`config.mk`:
```
export PLATFORM = ihp-sg13g2
export DESIGN_NAME = contador_mmss_param
export DESIGN_NICKNAME = d
export VERILOG_FILES = /design/src/rtl/contador_pkg.sv /design/src/rtl/bcd_digit_dec.sv /design/src/rtl/contador_mmss_param.sv
export SDC_FILE = /design/constraint.sdc
export NUM_CORES = 1
export LEC_CHECK = 0
export BUFFER_PORTS_ARGS = -buffer_cell sg13g2_buf_2
export CAP_MARGIN = 20
export CORE_ASPECT_RATIO = 1.2
export CORE_MARGIN = 18
export CORE_UTILIZATION = 56
export CTS_BUF_LIST = sg13g2_buf_16
export DETAILED_ROUTE_END_ITERATION = 6
export PLACE_DENSITY = 0.88
export SYNTH_ARGS = -nofsm -noshare
export SYNTH_HDL_FRONTEND = slang
export SYNTH_SLANG_ARGS = --single-unit
```
`constraint.sdc`:
```
create_clock -name clk -period 1.7 [get_ports clk]
set_input_delay 0.34 -clock clk [delete_from_list [all_inputs] [get_ports clk]]
set_output_delay 0.34 -clock clk [all_outputs]
set_load 0.05 [all_outputs]
```
`src/rtl/contador_pkg.sv`:
```
// contador_pkg: shared state encoding, BCD digit limits and prescaler sizing for the mm:ss countdown
package contador_pkg;

    typedef enum logic [1:0] {IDLE, RUN, PAUSE, DONE} state_t;

    localparam logic [3:0] MAX_UNIT = 4'd9;
    localparam logic [3:0] MAX_TENS = 4'd5;

    function automatic int presc_width(input int div);
        return ($clog2(div) < 1) ? 1 : $clog2(div);
    endfunction

endpackage

```
`src/rtl/bcd_digit_dec.sv`:
```
// bcd_digit_dec: one BCD digit of a borrow-chained decrementer, wrapping 0 -> MAX
module bcd_digit_dec #(
    parameter logic [3:0] MAX = 4'd9
) (
    input  logic [3:0] digit,
    input  logic       borrow_in,
    output logic [3:0] digit_next,
    output logic       borrow_out
);

    assign borrow_out = borrow_in && digit == 4'd0;
    assign digit_next = !borrow_in ? digit : (digit == 4'd0 ? MAX : digit - 4'd1);

endmodule

```
`src/rtl/contador_mmss_param.sv`:
```
// contador_mmss_param: loadable BCD mm:ss countdown timer with pause, cancel and done pulse
module contador_mmss_param
    import contador_pkg::*;
#(
    parameter int MIN_DIGITS = 2,
    parameter int TICK_DIV   = 1000
) (
    input  logic                    clk,
    input  logic                    rst_n,
    input  logic                    load,
    input  logic                    start,
    input  logic                    stop,
    input  logic                    cancel,
    input  logic [4*MIN_DIGITS-1:0] min_in,
    input  logic [3:0]              dsec_in,
    input  logic [3:0]              usec_in,
    output logic [4*MIN_DIGITS-1:0] min_out,
    output logic [3:0]              dsec_out,
    output logic [3:0]              usec_out,
    output logic                    running,
    output logic                    paused,
    output logic                    done,
    output logic                    zero,
    output logic                    err
);

    localparam int PW = presc_width(TICK_DIV);
    localparam int ND = MIN_DIGITS + 2;

    state_t          state, state_nx;
    logic [PW-1:0]   presc, presc_nx;
    logic [4*ND-1:0] cnt, cnt_nx, cnt_dec, preset;
    logic [ND:0]     borrow;
    logic            err_nx, done_nx, wrap, tick, preset_ok;

    assign preset = {min_in, dsec_in, usec_in};
    assign {min_out, dsec_out, usec_out} = cnt;
    assign zero    = cnt == '0;
    assign running = state == RUN;
    assign paused  = state == PAUSE;

    // Digit 0 is units of seconds, digit 1 tens of seconds, the rest minutes.
    assign borrow[0] = 1'b1;
    genvar i;
    for (i = 0; i < ND; i++) begin : g_dig
        bcd_digit_dec #(.MAX(i == 1 ? MAX_TENS : MAX_UNIT)) u_dig (
            .digit     (cnt[4*i+:4]),
            .borrow_in (borrow[i]),
            .digit_next(cnt_dec[4*i+:4]),
            .borrow_out(borrow[i+1])
        );
    end

    // A borrow out of the top digit means the count is zero; never decrement then.
    assign wrap = presc == PW'(TICK_DIV - 1);
    assign tick = state == RUN && wrap && !borrow[ND];

    always_comb begin
        preset_ok = dsec_in <= MAX_TENS && usec_in <= MAX_UNIT;
        for (int k = 0; k < MIN_DIGITS; k++)
            preset_ok = preset_ok && min_in[4*k+:4] <= MAX_UNIT;
    end

    always_comb begin
        state_nx = state;
        cnt_nx   = cnt;
        presc_nx = presc;
        err_nx   = err;
        done_nx  = 1'b0;
        if (cancel) begin
            state_nx = IDLE;
            cnt_nx   = '0;
            presc_nx = '0;
            err_nx   = 1'b0;
        end else if (stop && state == RUN) begin
            state_nx = PAUSE;
        end else if (start && state == IDLE && !zero) begin
            state_nx = RUN;
            presc_nx = '0;
        end else if (start && state == PAUSE) begin
            state_nx = RUN;
        end else if (load && (state == IDLE || state == DONE)) begin
            state_nx = IDLE;
            cnt_nx   = preset_ok ? preset : cnt;
            err_nx   = !preset_ok;
        end else if (state == RUN) begin
            presc_nx = wrap ? '0 : presc + 1'b1;
            if (tick) begin
                cnt_nx   = cnt_dec;
                done_nx  = cnt_dec == '0;
                state_nx = cnt_dec == '0 ? DONE : RUN;
            end
        end
    end

    always_ff @(posedge clk or negedge rst_n) begin
        if (!rst_n) begin
            state <= IDLE;
            cnt   <= '0;
            presc <= '0;
            err   <= 1'b0;
            done  <= 1'b0;
        end else begin
            state <= state_nx;
            cnt   <= cnt_nx;
            presc <= presc_nx;
            err   <= err_nx;
            done  <= done_nx;
        end
    end

endmodule

```
Yosys cells after proc, flatten, opt, wreduce, memory -nomap -nowiden. Cells that the tools add are included. Widths: inputs -> output; s select.

Bits in registers: 30. Input bits: 22. Output and inout port bits: 21. Word-level logic and storage cells: 100.

Add/subtract/negate cells: 5. $lt $le $gt $ge: 4. Eq/ne operators: 10. Multiplexer cells: 42. Reductions and logical operators: 34.

Operators by type and width (count): $mux 16 (8); $mux 10 (7); $logic_not 16->1 (2); $mux 4 (7); $logic_not 4->1 (4); $mux 2 (8); $sub 4x1->4 const B (4); $logic_and 1x1->1 (13); $le 4x4->1 const B (3); $mux 1 (12); $reduce_bool 6->1 (2); $add 10x1->10 const B (1); $eq 10x10->1 const B (1); $ne 3x3->1 const B (3); $reduce_bool 3->1 (3); $reduce_and 4->1 (2); $ne 2x2->1 const B (3); $reduce_and 6->1 (1); $eq 2x2->1 const B (2); $le 4x3->1 const B (1); $logic_not 1->1 (3); $eq 2x1->1 const B (1); $logic_not 2->1 (1); $reduce_and 2->1 (1); other kinds (2) (2).

Logic depth before layout (Yosys ltp). Gate-level depths: netlist (run 1).

Word-level depth: 13. Mapped depth: 8. Mapped depth without buffers: 7.

Modules after synthesis. A second synthesis (run 1) with hierarchy kept.

Cell total of the unflattened synthesis: 246. Area, all modules: 3744.8 sq um.

Modules (own cells, without submodules): contador_mmss_param (times used 1, cells an instance 203, area an instance 3229.6 sq um, sequential area each 1469.7 sq um); bcd_digit_dec at g_dig[0].u_dig ... (times used 3, cells an instance 11, area an instance 132.5 sq um, sequential area each 0.0 sq um); bcd_digit_dec at g_dig[1].u_dig (times used 1, cells an instance 10, area an instance 117.9 sq um, sequential area each 0.0 sq um).

Worst setup path before layout (run 1). No wires, ideal clock.

Path type: flip-flop to flip-flop. Start: register cnt[2]. End: register cnt[2]. Setup time: 122 ps. Arrival time: 1434 ps. Data required time: 1578 ps. Path slack: 144 ps. Cell stages (with the launch flop): 8. Path buffers: 1. Clock period less this slack: 1556 ps. Path through: dfrbpq_1 > nor4_2 > nand2_2 > o21ai_1 > a22oi_1 > buf_4 > nor2_2 > mux2_1.

Word-level cells in the longest chain between the ends: 9. Elaborated cells on any way between the ends: 21. Classes of those cells: 1 x add/sub; 1 x eq/ne; 8 x mux; 11 x reduce/logical.

RTL lines: start, declared (line contador_mmss_param.sv:32) `logic [4*ND-1:0] cnt, cnt_nx, cnt_dec, preset;`; start signal, assigned (line contador_mmss_param.sv:105) `cnt <= cnt_nx;`; $sub 4x1->4 or $logic_not 4->1 (tied branches) (line bcd_digit_dec.sv:12, bcd_digit_dec.sv:11); $mux 4 (line bcd_digit_dec.sv:12) `assign digit_next = !borrow_in ? digit : (digit == 4'd0 ? MAX : digit - 4'd1);`; $mux 16 (line contador_mmss_param.sv:88) `if (tick) begin`; $mux 16 (line contador_mmss_param.sv:86) `end else if (state == RUN) begin`; $mux 16 (line contador_mmss_param.sv:82) `end else if (load && (state == IDLE || state == DONE)) begin`; $mux 16 (line contador_mmss_param.sv:80) `end else if (start && state == PAUSE) begin`; $mux 16 (line contador_mmss_param.sv:77) `end else if (start && state == IDLE && !zero) begin`; $mux 16 (line contador_mmss_param.sv:75) `end else if (stop && state == RUN) begin`; $mux 16 (line contador_mmss_param.sv:70) `if (cancel) begin`.

Several ways; a longest one is shown, not always the timed one. The select of a mux whose other input is x is not followed. A chain may end at the register's enable or synchronous reset.

Final worst setup path (run 1).
Start: register presc[8]. End: register cnt[10].

Word-level cells in the longest chain between the ends: 5.

RTL lines: start, declared (line contador_mmss_param.sv:31) `logic [PW-1:0] presc, presc_nx;`; start signal, assigned (line contador_mmss_param.sv:106) `presc <= presc_nx;`; $eq 10x10->1 (line contador_mmss_param.sv:55) `assign wrap = presc == PW'(TICK_DIV - 1);`; $logic_and 1x1->1 (2 in a row) (line contador_mmss_param.sv:56) `assign tick = state == RUN && wrap && !borrow[ND];`; $reduce_bool 3->1 (no source line); $reduce_and 6->1 (no source line).

Every way passes these cells.

==> results.yml, run 1 <==
yosys:
  synth-xor-area-share_pct: 2.02
  synth_flop_cell: "dfrbpq_1"
  synth_area_um2: 3590
  muxShareOfSynthArea_pct: 2.58
  synth.avg_cell_area_um2: 14.3
  ys_warn_count: 1
  synth_fp_nets: 273
  ys_seq_area_share_pct: 41.0
  synth_seq_cells: 30
  postSynthCellCount: 251
  ys_types: 33
  yosys.area_share.simple_pct: 26.8
  synth_compound_area_share_pct: 22.6
  synth_comb_area_leader: "simple AND/OR/NAND/NOR gates"
sta:
  tightest_slew_ns: 0.334
  finalCritPeriodShare_pct: 94.1
  finalHoldWorstSlack_ns: 0.292
  slew_headroom_pct: 86.7
  hold_violations: 0
  fin_setup_tns_ns: 0
  slew_viol_final: 0
  fmax_mhz: 625
  rsz0062_at_grt: "no"
  finalSetupViolCount: 0
  layout_min_cycle_time_ns: 1.60
  drv_fanout: 0
  clock_skew_ns: 0.00105
clocking:
  cts_sinks: 30
  h-tree-depth: 3
  cts_buffers: 9
  cts_setup_buffers: 0
  clk_path_buf_depth: 2
  clkSlewWorstSetupHoldPaths_ns: 0.02
  cts_root_buf: "buf_16"
  clkLatencyLatePin_ns: 0.16
  cts_hold_buf: 0
  cts_tree: "built"
cells_and_area:
  areaGrowthSynthToFinish_pct: 24.9
  num_antenna_cells: 0
  mostFrequentLayoutCells: "47 x o21ai_1, 45 x buf_2, 30 x a21oi_1, 30 x dfrbpq_1"
  final_nets: 342
  fillers: 284
  final_cells: 320
  drive_above_1_share_pct: 20.0
  final_core_util_pct: 74.4
  final_common_cell: "o21ai_1"
floorplan:
  chipHeight_um: 124
  ios: 43
  fp-row-count: 22
  fp.coreArea_um2: 6030
  design.die.area_um2: 13500
  die_w_um: 109
  start_util_pct: 59.5
  tap_cells: 0
detailed_routing:
  viasPerCell: 6.74
  detail_route.wirelength_mm: 8.44
  wl_per_cell_um: 26.4
  ant_nets: 0
  drtPass1Iterations: 4
  drtIter0Drc: 227
  drc: 0
  vias: 2157
power:
  power_switching_w: 0.000613
  peakVddDrop_mv: 5.15
  p_int_w: 0.00194
  powerDensity_nw_per_um2: 570
  power_w: 0.00255
  p_seq_share_pct: 40.2
  p_leak_nw: 127
  swShare_pct: 24.0
  comb_power_share_pct: 19.7
  power.share.clock_pct: 40.2
setup_path:
  worst_ep_required_time_ns: 1.74
  rr_endpoint: "cnt[10]$_DFFE_PN0P_"
  path_max_fanout: 8
  worstReg2RegStart: "presc[8]$_DFFE_PN0P_"
  endpoint: "cnt[10]$_DFFE_PN0P_"
  cp-start-kind: "flip-flop"
  r2r_setup_slack_ns: 0.10
  critPathCaptureType: "flip-flop"
  worstSetupPathType: "reg2reg"
  reg2regPathDepth: 7
  startpoint: "presc[8]$_DFFE_PN0P_"
  cp.arrival_ns: 1.64
place:
  dp_cells: 309
  io_buffers: 42
  dp_hpwl_mm: 6.31
  place_congestion: 0.502
grt:
  antenna_found_initial: 0
  grt_pass1_wl_mm: 13.5
  grt_use_metal4_pct: 0.704
  grt-ovfl-total: 0
  metal2_usage_pct: 26.1
  grt_pass1_vias: 2060
  grt_max_degree: 9
  grtUsagemetal3_pct: 11.6
  grtUsageTotal_pct: 9.07
  grt-busiest-layer: "Metal2"
worst_hold_path:
  hold_start: "err$_DFFE_PN0P_"
  whs_path_depth: 2
  hold_path.class: "reg2reg"
outcome:
  status: "finished clean"
flow_run:
  cap_viol_max_count: 0
-- registers in the layout, summed over array words and instances, names as in the netlist --
signal  flops
cnt        16
done        1
err         1
presc      10
state       2
-- cells in the mapped netlist (4+ instances only) --
cell type	count	share of area, %
nor2_1	24	4.9
inv_1	11	1.7
dfrbpq_1	30	41
a21oi_1	30	7.6
nand2b_1	5	1.3
o21ai_1	47	12
nand2_1	14	2.8
a221oi_1	4	1.6
a22oi_1	4	1.2
buf_1	4	0.81
nor3_1	9	2.3
nand4_1	6	1.8
and3_1	4	1.4
mux2_1	4	2.0
nor2b_1	11	2.8
buf_4	4	1.6
nand3_1	7	1.8
-- cell families (layout without fill, tap and decap cells) --
| group | Yosys count | in the layout |
|---|---|---|
| buf+inv | 22 | 91 |
| mux | 5 | 5 |
| simple gates | 103 | 103 |
| xor+xnor | 5 | 5 |
| compound gates | 86 | 86 |
| flops | 30 | 30 |
-- power groups by stage --
stage          Clock [W]  Sequential [W]  Combinational [W]
2_1_floorplan          0         0.00106           0.000332
4_1_cts          0.00104         0.00103           0.000496
6_report         0.00103         0.00103           0.000502
3_5_place_dp           0         0.00103           0.000490
3_3_place_gp           0         0.00103           0.000482
5_1_grt          0.00107         0.00103           0.000549
-- routing by layer --
metal	part of all wire [%]	up-vias	wire, um
Metal4	9.5	3	802
Metal5	0.095	-	8
Metal2	53	971	4480
Metal3	37	124	3160
Metal1	-	1059	-
-- critical path: stages (launching register included) --
cell and delay [ns]:
dfrbpq_1 0.22, nand4_1 0.24, nor4_2 0.20, and2_1 0.19, a22oi_1 0.11, buf_1 0.18, nor2_2 0.14, mux2_1 0.19
-- cell type report --
| cell class | count | area, um2 | share of cell area [%] |
|---|---|---|---|
| inverters | 11 | 59.9 | 1.34 |
| multi-input cells | 199 | 1950 | 43.5 |
| repair buffers | 69 | 582 | 13.0 |
| clock buffers | 9 | 408 | 9.11 |
| clock inverters | 2 | 10.9 | 0.243 |
| flip-flops and latches | 30 | 1470 | 32.8 |
-- worst min path at each step --
stage | end | slack [ns]
2_1_floorplan | presc[9]$_DFFE_PN0P_ | 0.29
3_3_place_gp | err$_DFFE_PN0P_ | 0.28
3_5_place_dp | err$_DFFE_PN0P_ | 0.29
4_1_cts | err$_DFFE_PN0P_ | 0.29
5_1_grt | err$_DFFE_PN0P_ | 0.32
6_report | err$_DFFE_PN0P_ | 0.29
-- timing repair --
action,4_1_cts,5_1_grt
endpoints found under the setup margin,0,3
gates resized for setup,0,1
hold endpoints to repair,0,0
-- stage by stage --
step	setup slack, ns	cell area (um2)
floorplan	0.144	3590
global placement	0.181	4050
detailed placement	0.115	4050
CTS	0.0944	4470
global route	0.000121	4480
finish	0.100	4480
Note: power is estimated with default switching activity, not from simulation.
==> run 2: changes to the inputs <==
--- a/config.mk
+++ b/config.mk
@@ -5,14 +5,15 @@
 export SDC_FILE = /design/constraint.sdc
 export NUM_CORES = 1
 export LEC_CHECK = 0
-export BUFFER_PORTS_ARGS = -buffer_cell sg13g2_buf_2
 export CAP_MARGIN = 20
 export CORE_ASPECT_RATIO = 1.2
 export CORE_MARGIN = 18
-export CORE_UTILIZATION = 56
+export CORE_UTILIZATION = 50
 export CTS_BUF_LIST = sg13g2_buf_16
 export DETAILED_ROUTE_END_ITERATION = 6
-export PLACE_DENSITY = 0.88
+export DONT_BUFFER_PORTS = 1
+export HOLD_SLACK_MARGIN = 0.15
+export PLACE_DENSITY = 0.74
 export SYNTH_ARGS = -nofsm -noshare
 export SYNTH_HDL_FRONTEND = slang
 export SYNTH_SLANG_ARGS = --single-unit
==> results.yml, run 2 (same netlist as run 1, synthesis figures left out) <==
floorplan:
  fp.coreArea_um2: 6970
  start_util_pct: 51.5
  ios: 43
  die_w_um: 113
  tap_cells: 0
  fp-row-count: 24
  chipHeight_um: 129
  design.die.area_um2: 14600
clocking:
  cts_setup_buffers: 0
  cts_hold_buf: 0
  cts_tree: "built"
  cts_sinks: 30
  cts_buffers: 9
  clk_path_buf_depth: 2
  clkSlewWorstSetupHoldPaths_ns: 0.02
  post_cts_resized: 0
  clkLatencyLatePin_ns: 0.16
  h-tree-depth: 3
  cts_root_buf: "buf_16"
detailed_routing:
  drtIter0Drc: 181
  drc: 0
  highest_layer: "Metal4"
  wl_per_cell_um: 28.0
  drtPass1Iterations: 4
  ant_nets: 0
  metal3_length_mm: 3.30
  detail_route.wirelength_mm: 7.97
  wl_metal2_mm: 4.39
  viasPerCell: 6.79
  metal4_length_um: 273
  vias: 1929
setup_path:
  worstReg2RegStart: "cnt[9]$_DFFE_PN0P_"
  path_buf_inv: 0
  cp.arrival_ns: 1.56
  cp_cell_sequence: "nor4_1, nand3_1, or2_2, a22oi_1, nor2_2, mux2_1"
  critical_path.max_stage_delay_ns: 0.31
  cp-start-kind: "flip-flop"
  worstSetupPathType: "reg2reg"
  rr_endpoint: "cnt[2]$_DFFE_PN0P_"
  r2r_setup_slack_ns: 0.18
  critPathSlowestCell: "a22oi_1"
  path_max_fanout: 8
  worst_ep_required_time_ns: 1.74
  cpLargestDelayFamily: "simple AND/OR/NAND/NOR gates"
  reg2regPathDepth: 6
  critPathCaptureType: "flip-flop"
sta:
  slew_viol_final: 0
  finalCritPeriodShare_pct: 89.4
  fin_setup_tns_ns: 0
  worst_slack_ns: 0.181
  hold_violations: 0
  clock_skew_ns: 0.00400
  rsz0062_at_grt: "no"
  finalSetupViolCount: 0
  tightest_slew_ns: 0.367
  slew_headroom_pct: 85.4
  fmax_mhz: 658
  drv_fanout: 0
  layout_min_cycle_time_ns: 1.52
grt:
  grt_max_degree: 31
  grtUsageTotal_pct: 8.05
  grt_pass1_wl_mm: 12.4
  grt-ovfl-total: 0
  antenna_found_initial: 0
  grt_pass1_vias: 1856
cells_and_area:
  mostFrequentLayoutCells: "47 x o21ai_1, 32 x buf_1, 30 x a21oi_1, 30 x dfrbpq_1, 24 x nor2_1"
  reg_top3: "cnt: 16 flops, presc: 10 flops, state: 2 flops"
  areaGrowthSynthToFinish_pct: 15.1
  drive_above_1_share_pct: 6.69
  num_antenna_cells: 0
  largest_register: "cnt"
  final_nets: 306
  largest_register_ffs: 16
  final_common_cell: "o21ai_1"
worst_hold_path:
  hold_path.class: "in2reg"
  hold_start: "cancel"
  whs_path_depth: 1
  hold_end: "cnt[1]$_DFFE_PN0P_"
place:
  place_congestion: 0.515
  dp_hpwl_mm: 6.08
  pre_cts_ws_ns: 0.188
  io_buffers: 0
outcome:
  status: "finished clean"
power:
  peakVddDrop_mv: 3.58
  powerDensity_nw_per_um2: 607
  p_leak_nw: 199
flow_run:
  cap_viol_max_count: 0
run 2: changes by cell type in the layout (fill, tap and decap cells not counted):
| cell | change |
|---|---|
| buf_1 | +8 |
| nor4_2 | -1 |
| nor4_1 | +1 |
| buf_2 | -44 |
run 2: layout make-up:
cell class	instances	area, um2
Fill cell	397	2840
Multi-Input combinational cell	199	1940
Sequential cell	30	1470
Clock buffer	9	408
Timing Repair Buffer	33	241
Inverter	11	59.9
Clock inverter	2	10.9
run 2: worst max path at each step:
stage / to / cells past startpoint / from / slack, ns
floorplan: cnt[2]$_DFFE_PN0P_ / 7 / cnt[2]$_DFFE_PN0P_ / 0.14
global placement: cnt[10]$_DFFE_PN0P_ / 6 / min_in[6] / 0.24
detailed placement: cnt[10]$_DFFE_PN0P_ / 6 / min_in[6] / 0.19
CTS: zero / 4 / cnt[9]$_DFFE_PN0P_ / 0.20
global route: cnt[2]$_DFFE_PN0P_ / 6 / state[1]$_DFFE_PN0P_ / 0.08
finish: cnt[2]$_DFFE_PN0P_ / 6 / cnt[9]$_DFFE_PN0P_ / 0.18
run 2: stage by stage:
stage | instances | total power [W] | instance area, um2 | hold WS, ns | util, %
final | 284 | 0.00250 | 4130 | 0.239 | 59.3
after floorplan | 251 | 0.00139 | 3590 | 0.289 | -
after global placement | 273 | 0.00147 | 3710 | 0.310 | 53.3
after detailed placement | 273 | 0.00147 | 3710 | 0.319 | 53.3
after CTS | 284 | 0.00251 | 4130 | 0.230 | 59.3
after global routing | 284 | 0.00259 | 4130 | 0.226 | 59.3
run 2: routing by layer:
layer   GRT usage (%)  vias to the layer above
Metal4              0                        0
Metal1              -                      985
Metal2           21.9                      887
Metal5              0                        -
Metal3           11.6                       57
run 2: report_power, final:
group          total (W)  switching (W)  internal [W]
registers        0.00103      0.0000251       0.00100
logic           0.000440       0.000303      0.000136
clock network    0.00104       0.000266      0.000770
==> run 3: changes to the inputs <==
--- a/config.mk
+++ b/config.mk
@@ -14,6 +14,7 @@
 export DONT_BUFFER_PORTS = 1
 export HOLD_SLACK_MARGIN = 0.15
 export PLACE_DENSITY = 0.74
+export REMOVE_ABC_BUFFERS = 1
 export SYNTH_ARGS = -nofsm -noshare
 export SYNTH_HDL_FRONTEND = slang
 export SYNTH_SLANG_ARGS = --single-unit
==> results.yml, run 3 (same netlist as run 1, synthesis figures left out) <==
sta:
  worst_slack_ns: 0.147
  fin_setup_tns_ns: 0
  tightest_slew_ns: 0.376
  finalCritPeriodShare_pct: 91.4
  hold_violations: 0
  layout_min_cycle_time_ns: 1.55
  rsz0062_at_grt: "no"
  drv_fanout: 0
  finalSetupViolCount: 0
  fmax_mhz: 644
  finalHoldWorstSlack_ns: 0.237
  slew_headroom_pct: 85.0
  clock_skew_ns: 0.00272
  slew_viol_final: 0
setup_path:
  cp-start-kind: "flip-flop"
  path_max_fanout: 8
  critPathCaptureType: "output port"
  cp_cell_sequence: "nor3_1, nand3_1, or2_2, inv_1"
  path_buf_inv: 1
  critPathSlowestCell: "nor3_1"
  worst_ep_required_time_ns: 1.36
  cp.arrival_ns: 1.21
  cpLargestDelayFamily: "simple AND/OR/NAND/NOR gates"
  worstSetupPathType: "reg2out"
  critical_path.max_stage_delay_ns: 0.26
detailed_routing:
  ant_nets: 0
  drc: 0
  detail_route.wirelength_mm: 7.99
  vias: 1946
  viasPerCell: 6.76
  drtPass1Iterations: 4
  wl_per_cell_um: 27.8
  drtIter0Drc: 174
cells_and_area:
  largest_register: "cnt"
  areaGrowthSynthToFinish_pct: 16.1
  reg_top3: "cnt: 16 flops, presc: 10 flops, state: 2 flops"
  fillers: 386
  final_core_util_pct: 59.8
  largest_register_ffs: 16
  final_cells: 288
  num_antenna_cells: 0
  mostFrequentLayoutCells: "47 x o21ai_1, 35 x buf_1, 30 x a21oi_1, 30 x dfrbpq_1, 24 x nor2_1"
  drive_above_1_share_pct: 6.94
  final_nets: 310
  final_common_cell: "o21ai_1"
floorplan:
  chipHeight_um: 129
  fp.coreArea_um2: 6970
  ios: 43
  tap_cells: 0
  die_w_um: 113
  start_util_pct: 51.5
  design.die.area_um2: 14600
  fp-row-count: 24
clocking:
  cts_hold_buf: 0
  h-tree-depth: 3
  cts_sinks: 30
  cts_tree: "built"
  cts_buffers: 9
  clk_path_buf_depth: 2
  cts_root_buf: "buf_16"
  clkSlewWorstSetupHoldPaths_ns: 0.02
  clkLatencyLatePin_ns: 0.16
grt:
  antenna_found_initial: 0
  grt_max_degree: 31
  grt_pass1_wl_mm: 12.3
  grt_pass1_vias: 1843
  grtUsageTotal_pct: 7.97
  grt-ovfl-total: 0
place:
  place_congestion: 0.510
  dp_hpwl_mm: 5.88
  pre_cts_ws_ns: 0.126
  io_buffers: 0
  dp_cells: 275
flow_run:
  cap_viol_max_count: 0
outcome:
  status: "finished clean"
power:
  peakVddDrop_mv: 6.18
  p_leak_nw: 197
  powerDensity_nw_per_um2: 604
worst_hold_path:
  hold_path.class: "in2reg"
-- run 3: layer usage --
| metal | vias up | wire length [um] | global-route usage [%] |
|---|---|---|---|
| Metal2 | 890 | 4160 | 21.6 |
| Metal4 | 0 | 361 | 0 |
| Metal5 | - | 0 | 0 |
| Metal1 | 988 | - | - |
| Metal3 | 68 | 3480 | 11.6 |
-- run 3: final cells by class --
class	instances	area [um2]	share of cell area (%)
repair buffers	37	278	6.66
multi-input cells	199	1940	46.6
flip-flops and latches	30	1470	35.3
inverters	11	59.9	1.44
clock buffers	9	408	9.80
clock inverters	2	10.9	0.261
-- run 3: what timing repair did --
action,CTS,global route
setup endpoints to repair,0,2
setup buffers,0,2
resized for setup,0,0
-- run 3: worst register-to-register path, stage by stage (launching register included) --
cell and delay [ns]:
dfrbpq_1 0.17, nor3_1 0.26, nand3_1 0.19, o21ai_1 0.24
a22oi_1 0.11, buf_4 0.12, buf_1 0.10, or3_1 0.15
a21oi_1 0.07
-- run 3: through the flow --
step	cell area (um2)	power, W
6_report	4170	0.00252
2_1_floorplan	3470	0.00135
5_1_grt	4170	0.00261
3_3_place_gp	3720	0.00146
3_5_place_dp	3720	0.00147
4_1_cts	4140	0.00252
-- run 3: worst paths after layout --
| kind | start | endpoint | slack [ns] | cells past startpoint |
|---|---|---|---|---|
| min in group asynchronous | rst_n | cnt[14]$_DFFE_PN0P_ | 0.28 | 0 |
| worst max register to register | cnt[6]$_DFFE_PN0P_ | cnt[1]$_DFFE_PN0P_ | 0.16 | 8 |
| worst min register to register | presc[9]$_DFFE_PN0P_ | presc[9]$_DFFE_PN0P_ | 0.31 | 2 |
| worst min-delay path | cancel | cnt[5]$_DFFE_PN0P_ | 0.24 | 1 |
| worst max-delay path | cnt[6]$_DFFE_PN0P_ | zero | 0.15 | 4 |
| max in group asynchronous | rst_n | err$_DFFE_PN0P_ | 1.39 | 0 |
-- run 3: report_power, final --
part	switching, W	internal, W
logic	0.000305	0.000137
registers	0.0000246	0.00100
clock network	0.000274	0.000770
